## config.mk

```make
export PLATFORM = ihp-sg13g2
export DESIGN_NAME = pipe_skid_stage
export DESIGN_NICKNAME = d
export VERILOG_FILES = /design/src/rtl/pipe_skid_stage_pkg.sv /design/src/rtl/pipe_entry.sv /design/src/rtl/pipe_skid_stage.sv
export SDC_FILE = /design/constraint.sdc
export NUM_CORES = 1
export LEC_CHECK = 0
export BUFFER_PORTS_ARGS = -buffer_cell sg13g2_buf_2
export CAP_MARGIN = 0
export CORE_MARGIN = 20
export CORE_UTILIZATION = 30
export DETAILED_ROUTE_END_ITERATION = 6
export GPL_ROUTABILITY_DRIVEN = 0
export PLACE_DENSITY = 0.51
export SLEW_MARGIN = 10
export SYNTH_ARGS = -nofsm -noshare
export SYNTH_HDL_FRONTEND = slang
export SYNTH_SLANG_ARGS = --single-unit
```

## constraint.sdc

```tcl
create_clock -name clk -period 1.9 [get_ports clk]
set_input_delay 0.38 -clock clk [delete_from_list [all_inputs] [get_ports clk]]
set_output_delay 0.38 -clock clk [all_outputs]
set_load 0.01 [all_outputs]
```

## src/rtl/pipe_skid_stage_pkg.sv

```systemverilog
// Shared constants and types for the elastic pipeline-stage register.
package pipe_skid_stage_pkg;

    // Canonical RV NOP (addi x0, x0, 0), used as the bubble for instruction-carrying stages.
    localparam logic [31:0] INST_NOP = 32'h0000_0013;

    // Stage occupancy; the encoding doubles as the count_o value.
    typedef enum logic [1:0] {
        OccEmpty = 2'd0,
        OccOne   = 2'd1,
        OccFull  = 2'd2
    } occ_e;

endpackage

```

## src/rtl/pipe_entry.sv

```systemverilog
// One storage slot of the skid stage: payload flop plus valid flop.
module pipe_entry
    import pipe_skid_stage_pkg::*;
#(
    parameter int unsigned       DATA_W = 64,
    parameter logic [DATA_W-1:0] BUBBLE = '0
) (
    input  logic              clk_i,
    input  logic              rst_ni,
    input  logic              load_i,
    input  logic              clear_i,
    input  logic [DATA_W-1:0] data_i,
    output logic [DATA_W-1:0] data_o,
    output logic              valid_o
);

    logic [DATA_W-1:0] data_q;
    logic              valid_q;

    // Reset and clear both park the slot on the bubble; clear wins over load.
    always_ff @(posedge clk_i) begin
        if (!rst_ni) begin
            data_q  <= BUBBLE;
            valid_q <= 1'b0;
        end else if (clear_i) begin
            data_q  <= BUBBLE;
            valid_q <= 1'b0;
        end else if (load_i) begin
            data_q  <= data_i;
            valid_q <= 1'b1;
        end
    end

    assign data_o  = data_q;
    assign valid_o = valid_q;

endmodule

```

## src/rtl/pipe_skid_stage.sv

```systemverilog
// Elastic pipeline-stage register with a one-entry skid buffer and flush.
module pipe_skid_stage
    import pipe_skid_stage_pkg::*;
#(
    parameter int unsigned       DATA_W = 64,
    parameter logic [DATA_W-1:0] BUBBLE = {DATA_W{1'b0}}
) (
    input  logic              clk,
    input  logic              rst,
    input  logic              flush_i,
    input  logic              in_valid_i,
    output logic              in_ready_o,
    input  logic [DATA_W-1:0] in_data_i,
    output logic              out_valid_o,
    input  logic              out_ready_i,
    output logic [DATA_W-1:0] out_data_o,
    output logic [1:0]        count_o
);

    logic              main_v, skid_v;
    logic [DATA_W-1:0] main_data, skid_data;
    logic              main_load, main_clear, skid_load, skid_clear;
    logic [DATA_W-1:0] main_d;
    logic              in_fire, out_fire;
    occ_e              occ;

    // Skid can only hold data while main is also valid, so this is the occupancy.
    assign occ = occ_e'({skid_v, main_v & ~skid_v});

    assign in_ready_o  = ~skid_v;
    assign out_valid_o = main_v;
    assign out_data_o  = main_data;
    assign count_o     = occ;

    assign in_fire  = in_valid_i & in_ready_o;
    assign out_fire = out_valid_o & out_ready_i;

    // Steer loads/clears of the two slots from occupancy and the two handshakes.
    always_comb begin
        main_load  = 1'b0;
        main_clear = 1'b0;
        main_d     = in_data_i;
        skid_load  = 1'b0;
        skid_clear = 1'b0;
        if (flush_i) begin
            // Offered payload is dropped; an output fire counts as consumed downstream.
            main_clear = 1'b1;
            skid_clear = 1'b1;
        end else begin
            unique case (occ)
                OccEmpty: main_load = in_fire;
                OccOne: begin
                    if (in_fire && out_fire) begin
                        main_load = 1'b1;
                    end else if (in_fire) begin
                        skid_load = 1'b1;
                    end else if (out_fire) begin
                        main_clear = 1'b1;
                    end
                end
                OccFull: begin
                    if (out_fire) begin
                        main_load  = 1'b1;
                        main_d     = skid_data;
                        skid_clear = 1'b1;
                    end
                end
                default: ;
            endcase
        end
    end

    pipe_entry #(
        .DATA_W (DATA_W),
        .BUBBLE (BUBBLE)
    ) u_main (
        .clk_i   (clk),
        .rst_ni  (rst),
        .load_i  (main_load),
        .clear_i (main_clear),
        .data_i  (main_d),
        .data_o  (main_data),
        .valid_o (main_v)
    );

    pipe_entry #(
        .DATA_W (DATA_W),
        .BUBBLE (BUBBLE)
    ) u_skid (
        .clk_i   (clk),
        .rst_ni  (rst),
        .load_i  (skid_load),
        .clear_i (skid_clear),
        .data_i  (in_data_i),
        .data_o  (skid_data),
        .valid_o (skid_v)
    );

endmodule

```

### Word level (Yosys, flattened, before mapping)

Index checks and enable logic that the tools add are counted.

| storage, ports and cells | value |
|---|---|
| output and inout port bits | 68 |
| word-level logic and storage cells | 32 |
| register bits | 130 |

| cells by class | value |
|---|---|
| multiplexer cells | 17 |
| eq/ne operators | 2 |
| bitwise operators | 5 |
| reductions and logical operators | 4 |

Operators with widths:

| kind | count |
|---|---|
| $mux 64 | 3 |
| $mux 1 | 13 |
| $reduce_or 2->1 | 2 |
| $and 1x1->1 | 3 |
| $pmux 1 s3 | 1 |
| $eq 2x1->1 const B | 1 |
| $eq 2x2->1 const B | 1 |
| $logic_not 2->1 | 1 |
| $not 1->1 | 2 |
| $logic_and 1x1->1 | 1 |

### Logic depth before layout (Yosys ltp)

Gate-level depths: netlist of the first run.

| depth | value |
|---|---|
| word-level depth | 7 |
| gate-level depth with buffers | 8 |

### Cells and area by module

From an unflattened synthesis of the first run, not the netlist that was laid out.

| second synthesis, totals | value |
|---|---|
| cells, all modules | 649 |
| area total of the unflattened synthesis | 12697.2 um^2 |

By module, submodules not included:

| module | instances | cells each | sequential area each (um^2) | area each (um^2) |
|---|---|---|---|---|
| pipe_entry | 2 | 282 | 3184.3 | 5557.5 |
| pipe_skid_stage | 1 | 85 | 0.0 | 1582.2 |

### Worst setup path before layout of the first run

Ideal clock, no wire load.

| timing path | value |
|---|---|
| path type | input port to flip-flop |
| start | input port flush_i |
| end | register u_main.data_q[10], in the netlist u_main.data_o[10] |
| buffers on the path | 3 |
| path slack | 0.788 ns |
| arrival time | 0.990 ns |
| data required time | 1.777 ns |
| cell stages on the path | 6 |
| path through | buf_4 > or4_1 > buf_2 > buf_2 > a21oi_1 > a21oi_1 |

| on the way | value |
|---|---|
| cells in the longest elaborated chain, start to end | 2 |
| elaborated cells between the ends (all ways) | 4 |
| classes of those cells | mux: 3; reduce/logical: 1 |

Ends and longest elaborated chain:

| element | RTL line | text |
|---|---|---|
| start, declared | pipe_skid_stage.sv:10 | `input logic flush_i,` |
| $mux 1 | pipe_skid_stage.sv:45 | `if (flush_i) begin` |
| $reduce_or 2->1 (no source line) | n/a |  |
| end signal, assigned | pipe_entry.sv:29 | `data_q <= data_i;` |
| end, declared | pipe_entry.sv:17 | `logic [DATA_W-1:0] data_q;` |

Several ways; a longest one is shown, not always the timed one.
A chain may end at the register's enable or synchronous reset.

### Worst setup path in the final report of the first run

| timing path | value |
|---|---|
| start | register u_main.valid_q, in the netlist u_main.valid_o |
| end | register u_skid.data_q[55], in the netlist u_skid.data_o[55] |

| on the way | value |
|---|---|
| cells in the longest elaborated chain, start to end | 5 |
| elaborated cells between the ends (all ways) | 12 |
| classes of those cells | eq/ne: 2; mux: 6; bitwise: 2; reduce/logical: 2 |

Ends and longest elaborated chain:

| element | RTL line | text |
|---|---|---|
| start, declared | pipe_entry.sv:18 | `logic valid_q;` |
| start signal, assigned | pipe_entry.sv:24 | `valid_q <= 1'b0;` |
| start signal, assigned | pipe_entry.sv:27 | `valid_q <= 1'b0;` |
| start signal, assigned | pipe_entry.sv:30 | `valid_q <= 1'b1;` |
| $and 1x1->1 (on tied branches) | pipe_skid_stage.sv:28, pipe_skid_stage.sv:36 |  |
| $eq 2x2->1, or another cell as far along | pipe_skid_stage.sv:50 | `unique case (occ)` |
| $mux 1 (on tied branches) | pipe_skid_stage.sv:50, pipe_skid_stage.sv:53 |  |
| $mux 1 (on tied branches) | pipe_skid_stage.sv:45, pipe_skid_stage.sv:50 |  |
| $reduce_or 2->1 (no source line) / $mux 1 (equally long branches) | n/a |  |
| end signal, assigned | pipe_entry.sv:29 |  |
| end, declared | pipe_entry.sv:17 |  |

Several ways; a longest one is shown, not always the timed one.

==> results.toml, run 1 <==
[timing]
maxSlewHeadroom = 0.8748
holdWs_ns = 0.1855
tightest_slew_ns = 0.3138
fmax_ghz = 0.7115
setup_tns_ns = 0
report.final.slew_viol_count = 0
period_needed_ns = 1.406
period_share = 0.7398
finalSetupViolCount = 0
final_hold_viol_count = 0
skew_ns = 0.003972
drv_fanout = 1
rsz0062_at_grt = "false"

[setup_path]
start_kind = "register"
critPathCaptureType = "register"
cp.arrival_ns = 1.64
path_buf_inv = 2
required_ns = 2.14
cp_top_family = "simple AND/OR/NAND/NOR gates"
slowest_stage = "and3_1"
cp_max_fo = 8
crit_chain = "nor2b_1 -> and3_1 -> buf_2 -> buf_1 -> nand2b_1 -> a21oi_1"
slowest_delay_ns = 0.28
path_class = "reg -> reg"

[power_and_ir_drop]
peakVddDrop_v = 0.007398
p_leak_nw = 1433
power.density_nw_per_um2 = 512.3

[global_route]
grt_pass1_wl_um = 38790
antenna_found_initial = 0
gr-total-overflow = 0
grt_pass1_vias = 5633
grt_max_degree = 17
track_usage = 0.06256

[route]
via_count = 5196
wirelength_um = 25510
drc_errors = 0
dr_wl_metal3_um = 11320
vias_per_cell = 5.175
drt-metal2-wl_um = 13870
dr_wl_metal4_um = 315
drt_first_iter_violations = 200
avgRoutedWirePerCell_um = 25.41
first_pass_iters = 4
ant_nets = 0

[floorplanning]
dieArea_um2 = 54890
die_w_um = 234.3
tap_cells = 0
core_area_um2 = 36650
start_util = 0.3090
rows = 50
die_h_um = 234.3
io_pins = 137

[clock_tree]
clock-sinks = 130
cts-resized-gates = 0
cts_setup_buffers = 0
h-tree-depth = 5
cts_hold_buf = 0
cts_root_buffer = "buf_8"
tritoncts = "done"
cts_buffers = 49
clk_pin_slew_ns = 0.02
cts_buffer_depth = 3
clk_latency_ns = 0.37

[placed_design]
post-place-cells = 953
port_buffers = 136
dp_hpwl_um = 19440

[synth]
yosysTopAreaCellShare = 0.5624
syn_area_um2 = 11320
avgSynthCellArea_um2 = 17.18
synthTopCellsByArea = "dfrbpq_1 (56%), a21oi_1 (15%), nand2_1 (8.1%), o21ai_1 (5.4%), nand2b_1 (5.3%)"
yosysSeqAreaShare = 0.5624
yosysTopAreaCell = "dfrbpq_1"
synth_cell_types = 20
ys_warn_count = 1
ys_ff_latch = 130
syn-instance-count = 659

[final_layout]
area_growth_pct = 30.80
drive_gt1_frac = 0.2032
n_antenna_cell = 0
nNetsFinal = 1073
layoutNonFillerInstCount = 1004

[run_status]
outcome = "finished with violations"
violations = "fanout limit"

[hold_path]
hold_path_class = "in -> reg"

[flow_run]
cap_violations = 0
[cell usage in the layout, fill, tap and decap left out, drive strengths merged]
cell / instances
and3: 1
nand2: 127
a21oi: 192
dfrbpq: 130
inv: 5
or4: 1
or2: 1
nand2b: 66
o21ai: 67
nor2b: 4
buf: 273
nand3: 1
tiehi: 130
nor2: 5
nor4: 1
[synthesized netlist by cell type (all sizes together)]
master  instances
dfrbpq        130
nand3           1
inv             3
and3            1
nor2b           4
tiehi           1
or4             1
nor2            5
nand2b         66
a21oi         192
nor4            1
nand2         127
buf            59
o21ai          67
or2             1
[per-stage QoR]
step / util / total power, W / setup slack (ns) / cell area, µm²
floorplan: - / 0.003969 / 0.7876 / 12260
global placement: 0.3628 / 0.004109 / 0.3698 / 13300
detailed placement: 0.3628 / 0.004109 / 0.3588 / 13300
CTS: 0.4041 / 0.007649 / 0.4634 / 14810
global route: 0.4041 / 0.007826 / 0.3609 / 14810
finish: 0.4041 / 0.007587 / 0.4944 / 14810
[flip-flops by register name, summed over array words and instances (netlist names)]
signal / flops
u_skid.valid_o: 1
u_skid.data_o: 64
u_main.valid_o: 1
u_main.data_o: 64
[logic make-up (layout without fill, tap and decap cells)]
kind of cell | Yosys count | after routing | share of synthesized area
compound gates | 259 | 259 | 0.2080
buf+inv | 62 | 278 | 0.08236
other cells | 1 | 130 | 0.0006409
flops | 130 | 130 | 0.5624
simple gates | 207 | 207 | 0.1466
[worst paths after layout]
kind | start | end | slack (ns) | cells past startpoint
setup / recovery | u_main.valid_o | u_skid.data_o[55] | 0.49 | 6
hold / removal | in_data_i[26] | u_main.data_o[26] | 0.19 | 3
setup reg to reg | u_main.valid_o | u_skid.data_o[55] | 0.49 | 6
hold reg to reg | u_skid.data_o[63] | u_skid.data_o[63] | 0.30 | 2
[where the power goes]
part           switching [W]  total, W  internal, W
combinational       0.000185  0.000294     0.000109
sequential         0.0000168   0.00379      0.00377
clock                0.00101   0.00351      0.00249
[final cells by class]
| cell class | count | area [µm²] |
|---|---|---|
| fillers | 2371 | 21840 |
| inverters | 3 | 16.33 |
| multi-input cells | 466 | 4015 |
| clock inverters | 2 | 10.89 |
| clock buffers | 49 | 1504 |
| repair buffers | 224 | 1952 |
| flip-flops and latches | 130 | 6369 |
| tie cells | 130 | 943.5 |
[worst reg2reg max path: cells and delay by family, from the launching register on]
family | cells | stage delay (ns)
compound gates | 1 | 0.05
buf+inv | 2 | 0.36
flops | 1 | 0.27
simple gates | 3 | 0.59
[routing by layer]
| layer | global-route usage | vias up | part of all wire |
|---|---|---|---|
| Metal1 | - | 2892 | - |
| Metal2 | 0.1555 | 2276 | 0.54 |
| Metal3 | 0.1007 | 28 | 0.44 |
| Metal4 | 0 | 0 | 0.012 |
| Metal5 | 0 | - | 0 |
Note: power is estimated with default switching activity, not from simulation.
==> inputs of run 2 (changes only) <==
==> constraint.sdc (replaced) <==
create_clock -name clk -period 1.5 [get_ports clk]
set_input_delay 0.3 -clock clk [delete_from_list [all_inputs] [get_ports clk]]
set_output_delay 0.3 -clock clk [all_outputs]
set_load 0.01 [all_outputs]
==> run 2 against run 1 <==
The run still ends with fanout limit unresolved; hold slack worse by 0.084 ns; combinational power is 32% higher; critical path depth is 2 higher; setup slack worse by 0.29 ns; sequential power is 26% higher; total power is 27% higher; design area is 1.5% higher; clock skew is 0.0029 ns higher; global-route usage is 0.055 points lower; non-clock buffer count is 8 higher; die area stayed put; critical path type unchanged; highest routed layer unchanged.
==> results.toml, run 2 (synthesis results as in run 1) <==
[setup_path]
critPathCaptureType = "register"
cp.arrival_ns = 1.55
cp_max_fo = 8
start_kind = "register"
path_class = "reg -> reg"
required_ns = 1.75

[timing]
period_share = 0.8668
period_needed_ns = 1.300
setup_tns_ns = 0
fmax_ghz = 0.7691
skew_ns = 0.006883
finalWorstSetupSlack_ns = 0.1998
tightest_slew_ns = 0.2195
drv_fanout = 1
finalSetupViolCount = 0
report.final.slew_viol_count = 0
rsz0062_at_grt = "false"
maxSlewHeadroom = 0.9125
final_hold_viol_count = 0

[route]
wirelength_um = 25430
vias_per_cell = 5.162
first_pass_iters = 4
via_count = 5224
avgRoutedWirePerCell_um = 25.13
dr_wl_metal3_um = 11160
drc_errors = 0
dr_wl_metal4_um = 267
ant_nets = 0
drt_first_iter_violations = 206
drt-metal2-wl_um = 14000

[placed_design]
post-place-cells = 961
pre_cts_slack_ns = 0.1027
dp_hpwl_um = 19550
placed_area_um2 = 13520
port_buffers = 136

[final_layout]
layoutNonFillerInstCount = 1012
layout_common_cells = "a21oi_1 (191), buf_2 (156), dfrbpq_1 (130), tiehi (130), nand2_1 (127)"
drive_gt1_frac = 0.2204
nFillCells = 2318
nNetsFinal = 1081
area_growth_pct = 32.75
postLayoutCellArea_um2 = 15030
layout_commonest_cell = "a21oi_1"
n_antenna_cell = 0

[clock_tree]
cts_root_buffer = "buf_8"
clk_latency_ns = 0.37
cts-resized-gates = 0
cts_buffer_depth = 3
clock-sinks = 130
tritoncts = "done"
h-tree-depth = 5
clk_pin_slew_ns = 0.03
cts_hold_buf = 0
cts_buffers = 49
cts_setup_buffers = 0

[run_status]
violations = "fanout limit"
outcome = "finished with violations"

[global_route]
grt_pass1_vias = 5588
gr-total-overflow = 0
grt_pass1_wl_um = 38260
grt_max_degree = 17
antenna_found_initial = 0
track_usage = 0.06201

[hold_path]
hold_path_class = "in -> reg"

[floorplanning]
die_w_um = 234.3
start_util = 0.3090
tap_cells = 0
rows = 50
die_h_um = 234.3
io_pins = 137
dieArea_um2 = 54890
core_area_um2 = 36650

[power_and_ir_drop]
power.total_w = 0.009645
peakVddDrop_v = 0.02820
p_sw_w = 0.001557
cell_internal_pwr_w = 0.008087
power.density_nw_per_um2 = 641.6
p_clk_frac = 0.463
p_seq_frac = 0.497
p_leak_nw = 1434
p_sw_frac = 0.1614
pwr-share-comb = 0.040

[flow_run]
cap_violations = 0
run 2: final cells by class:
cell class / count / area [µm²] / share of cell area
clock buffer: 49 / 1504 / 0.1001
clock inverter: 2 / 10.89 / 0.0007242
inverter: 3 / 16.33 / 0.001086
multi-input combinational: 466 / 4015 / 0.2671
sequential: 130 / 6369 / 0.4237
tie: 130 / 943.5 / 0.06276
timing repair buffer: 232 / 2174 / 0.1446
run 2: power by group through the flow:
stage               Clock, W  Sequential (W)  Combinational [W]
floorplan                  0         0.00484           0.000190
finish               0.00446         0.00479           0.000389
global placement           0         0.00483           0.000391
detailed placement         0         0.00483           0.000390
CTS                  0.00453         0.00479           0.000392
global route         0.00471         0.00480           0.000440
run 2: through the flow:
| step | hold slack, ns | util |
|---|---|---|
| after global placement | 0.2912 | 0.3686 |
| after CTS | 0.07506 | 0.4101 |
| after detailed placement | 0.2950 | 0.3688 |
| after global routing | 0.07503 | 0.4101 |
| after floorplan | 0.2805 | - |
| final | 0.1020 | 0.4101 |
run 2: worst max-delay path: stages, from the launching register on:
cell,delay [ns]
dfrbpq_1,0.23
nor2b_1,0.15
and3_1,0.25
buf_8,0.13
buf_2,0.08
buf_1,0.13
buf_1,0.10
nand2_1,0.05
a21oi_1,0.06
run 2: per-layer routing:
metal / global-route usage / part of all wire / vias to the layer above
Metal5: 0 / 0 / -
Metal4: 0 / 0.010 / 0
Metal3: 0.09823 / 0.44 / 45
Metal2: 0.1561 / 0.55 / 2263
Metal1: - / - / 2916
run 2: final timing paths:
| kind | startpoint | endpoint | slack, ns | cells after the start |
|---|---|---|---|---|
| worst min-delay path | in_data_i[26] | u_main.data_o[26] | 0.10 | 3 |
| worst max-delay path | u_main.valid_o | u_skid.data_o[31] | 0.20 | 8 |
| worst max register to register | u_main.valid_o | u_skid.data_o[31] | 0.20 | 8 |
| worst min register to register | u_skid.data_o[28] | u_skid.data_o[28] | 0.30 | 2 |
==> inputs of run 3 (changes only) <==
--- a/config.mk
+++ b/config.mk
@@ -8,10 +8,10 @@
 export BUFFER_PORTS_ARGS = -buffer_cell sg13g2_buf_2
 export CAP_MARGIN = 0
 export CORE_MARGIN = 20
-export CORE_UTILIZATION = 30
+export CORE_UTILIZATION = 55
 export DETAILED_ROUTE_END_ITERATION = 6
 export GPL_ROUTABILITY_DRIVEN = 0
-export PLACE_DENSITY = 0.51
+export PLACE_DENSITY = 0.84
 export SLEW_MARGIN = 10
 export SYNTH_ARGS = -nofsm -noshare
 export SYNTH_HDL_FRONTEND = slang
==> run 3 against run 2 <==
Non-clock buffer count fell by 6; the flow still finishes with violations (fanout limit); die area fell by 39%; critical path depth fell by 2; sequential power barely moved; final cell count fell by 0.59%.
==> results.toml, run 3 (synthesis results as in run 1) <==
[route]
avgRoutedWirePerCell_um = 23.88
drt_first_iter_violations = 288
drc_errors = 0
via_count = 5538
wirelength_um = 24020
first_pass_iters = 4
vias_per_cell = 5.505
ant_nets = 0

[final_layout]
nNetsFinal = 1075
layoutNonFillerInstCount = 1006
layout_common_cells = "a21oi_1 (191), buf_2 (146), dfrbpq_1 (130), tiehi (130), nand2_1 (127)"
layout_commonest_cell = "a21oi_1"
n_antenna_cell = 0
nFillCells = 916
area_growth_pct = 30.78
drive_gt1_frac = 0.2008

[setup_path]
cp_max_fo = 8
crit_top_cell = "buf_1"
slowest_stage = "dfrbpq_1"
slowest_delay_ns = 0.23
start_kind = "register"
critPathCaptureType = "register"
required_ns = 1.74
path_class = "reg -> reg"
crit_chain = "nor2b_1 -> and3_1 -> buf_1 -> buf_1 -> nand2b_1 -> a21oi_1"
cp.arrival_ns = 1.55

[run_status]
violations = "fanout limit"
outcome = "finished with violations"

[clock_tree]
clk_pin_slew_ns = 0.02
h-tree-depth = 5
clock-sinks = 130
tritoncts = "done"
cts_root_buffer = "buf_8"
clk_latency_ns = 0.36
cts_buffers = 49
cts_hold_buf = 0
cts_buffer_depth = 3
cts-resized-gates = 0
cts_setup_buffers = 0

[timing]
maxSlewHeadroom = 0.9062
setup_tns_ns = 0
report.final.slew_viol_count = 0
skew_ns = 0.009441
final_hold_viol_count = 0
tightest_slew_ns = 0.2353
period_needed_ns = 1.315
period_share = 0.8769
fmax_ghz = 0.7602
rsz0062_at_grt = "false"
holdWs_ns = 0.1146
finalSetupViolCount = 0
finalWorstSetupSlack_ns = 0.1846
drv_fanout = 1

[power_and_ir_drop]
p_leak_nw = 418.7
peakVddDrop_v = 0.01797
power.density_nw_per_um2 = 648.2

[hold_path]
hold_path_class = "in -> reg"

[floorplanning]
die_w_um = 183.5
core_area_um2 = 20010
die_h_um = 183.5
io_pins = 137
start_util = 0.5660
rows = 37
dieArea_um2 = 33670
tap_cells = 0

[flow_run]
cap_violations = 0

[placed_design]
dp_hpwl_um = 17740
post-place-cells = 955
pre_cts_slack_ns = 0.1269
port_buffers = 136

[global_route]
grt_pass1_wl_um = 37470
gr-total-overflow = 0
track_usage = 0.09609
grt_max_degree = 17
antenna_found_initial = 0
grt_pass1_vias = 5635
run 3: stage by stage:
stage / power [W] / cell area [µm²] / util
after floorplan: 0.005027 / 12260 / -
after global placement: 0.005186 / 13290 / 0.6645
after detailed placement: 0.005191 / 13290 / 0.6645
after CTS: 0.009615 / 14810 / 0.7403
after global routing: 0.009842 / 14810 / 0.7403
final: 0.009599 / 14810 / 0.7403
run 3: layout make-up:
class,count,area [µm²],area share
Sequential cell,130,6369,0.4300
Multi-Input combinational cell,466,4015,0.2711
Timing Repair Buffer,226,1950,0.1317
Clock buffer,49,1504,0.1016
Tie cell,130,943.5,0.06371
Inverter,3,16.33,0.001103
Clock inverter,2,10.89,0.0007351
run 3: where the power goes:
group          internal [W]  switching, W
clock               0.00316       0.00127
sequential          0.00477     0.0000215
combinational      0.000139      0.000234
total               0.00807       0.00153
run 3: final timing paths:
kind	startpoint	end	slack, ns	cells past startpoint
worst max-delay path	u_main.valid_o	u_skid.data_o[59]	0.18	6
worst min-delay path	in_data_i[56]	u_main.data_o[56]	0.11	3
worst max register to register	u_main.valid_o	u_skid.data_o[59]	0.18	6
worst min register to register	u_skid.data_o[63]	u_skid.data_o[63]	0.31	2
run 3: worst max-delay path, delay by kind of cell, from the launching register on:
kind / cells / cell delay [ns]
flops: 1 / 0.23
simple gates: 3 / 0.51
buf+inv: 2 / 0.39
compound gates: 1 / 0.06
run 3: layer usage:
metal   GRT usage  wire (µm)  up-vias
Metal1          -          -     2899
Metal5          0          2        -
Metal2     0.2535      13050     2473
Metal3     0.1438      10080      164
Metal4          0        887        2
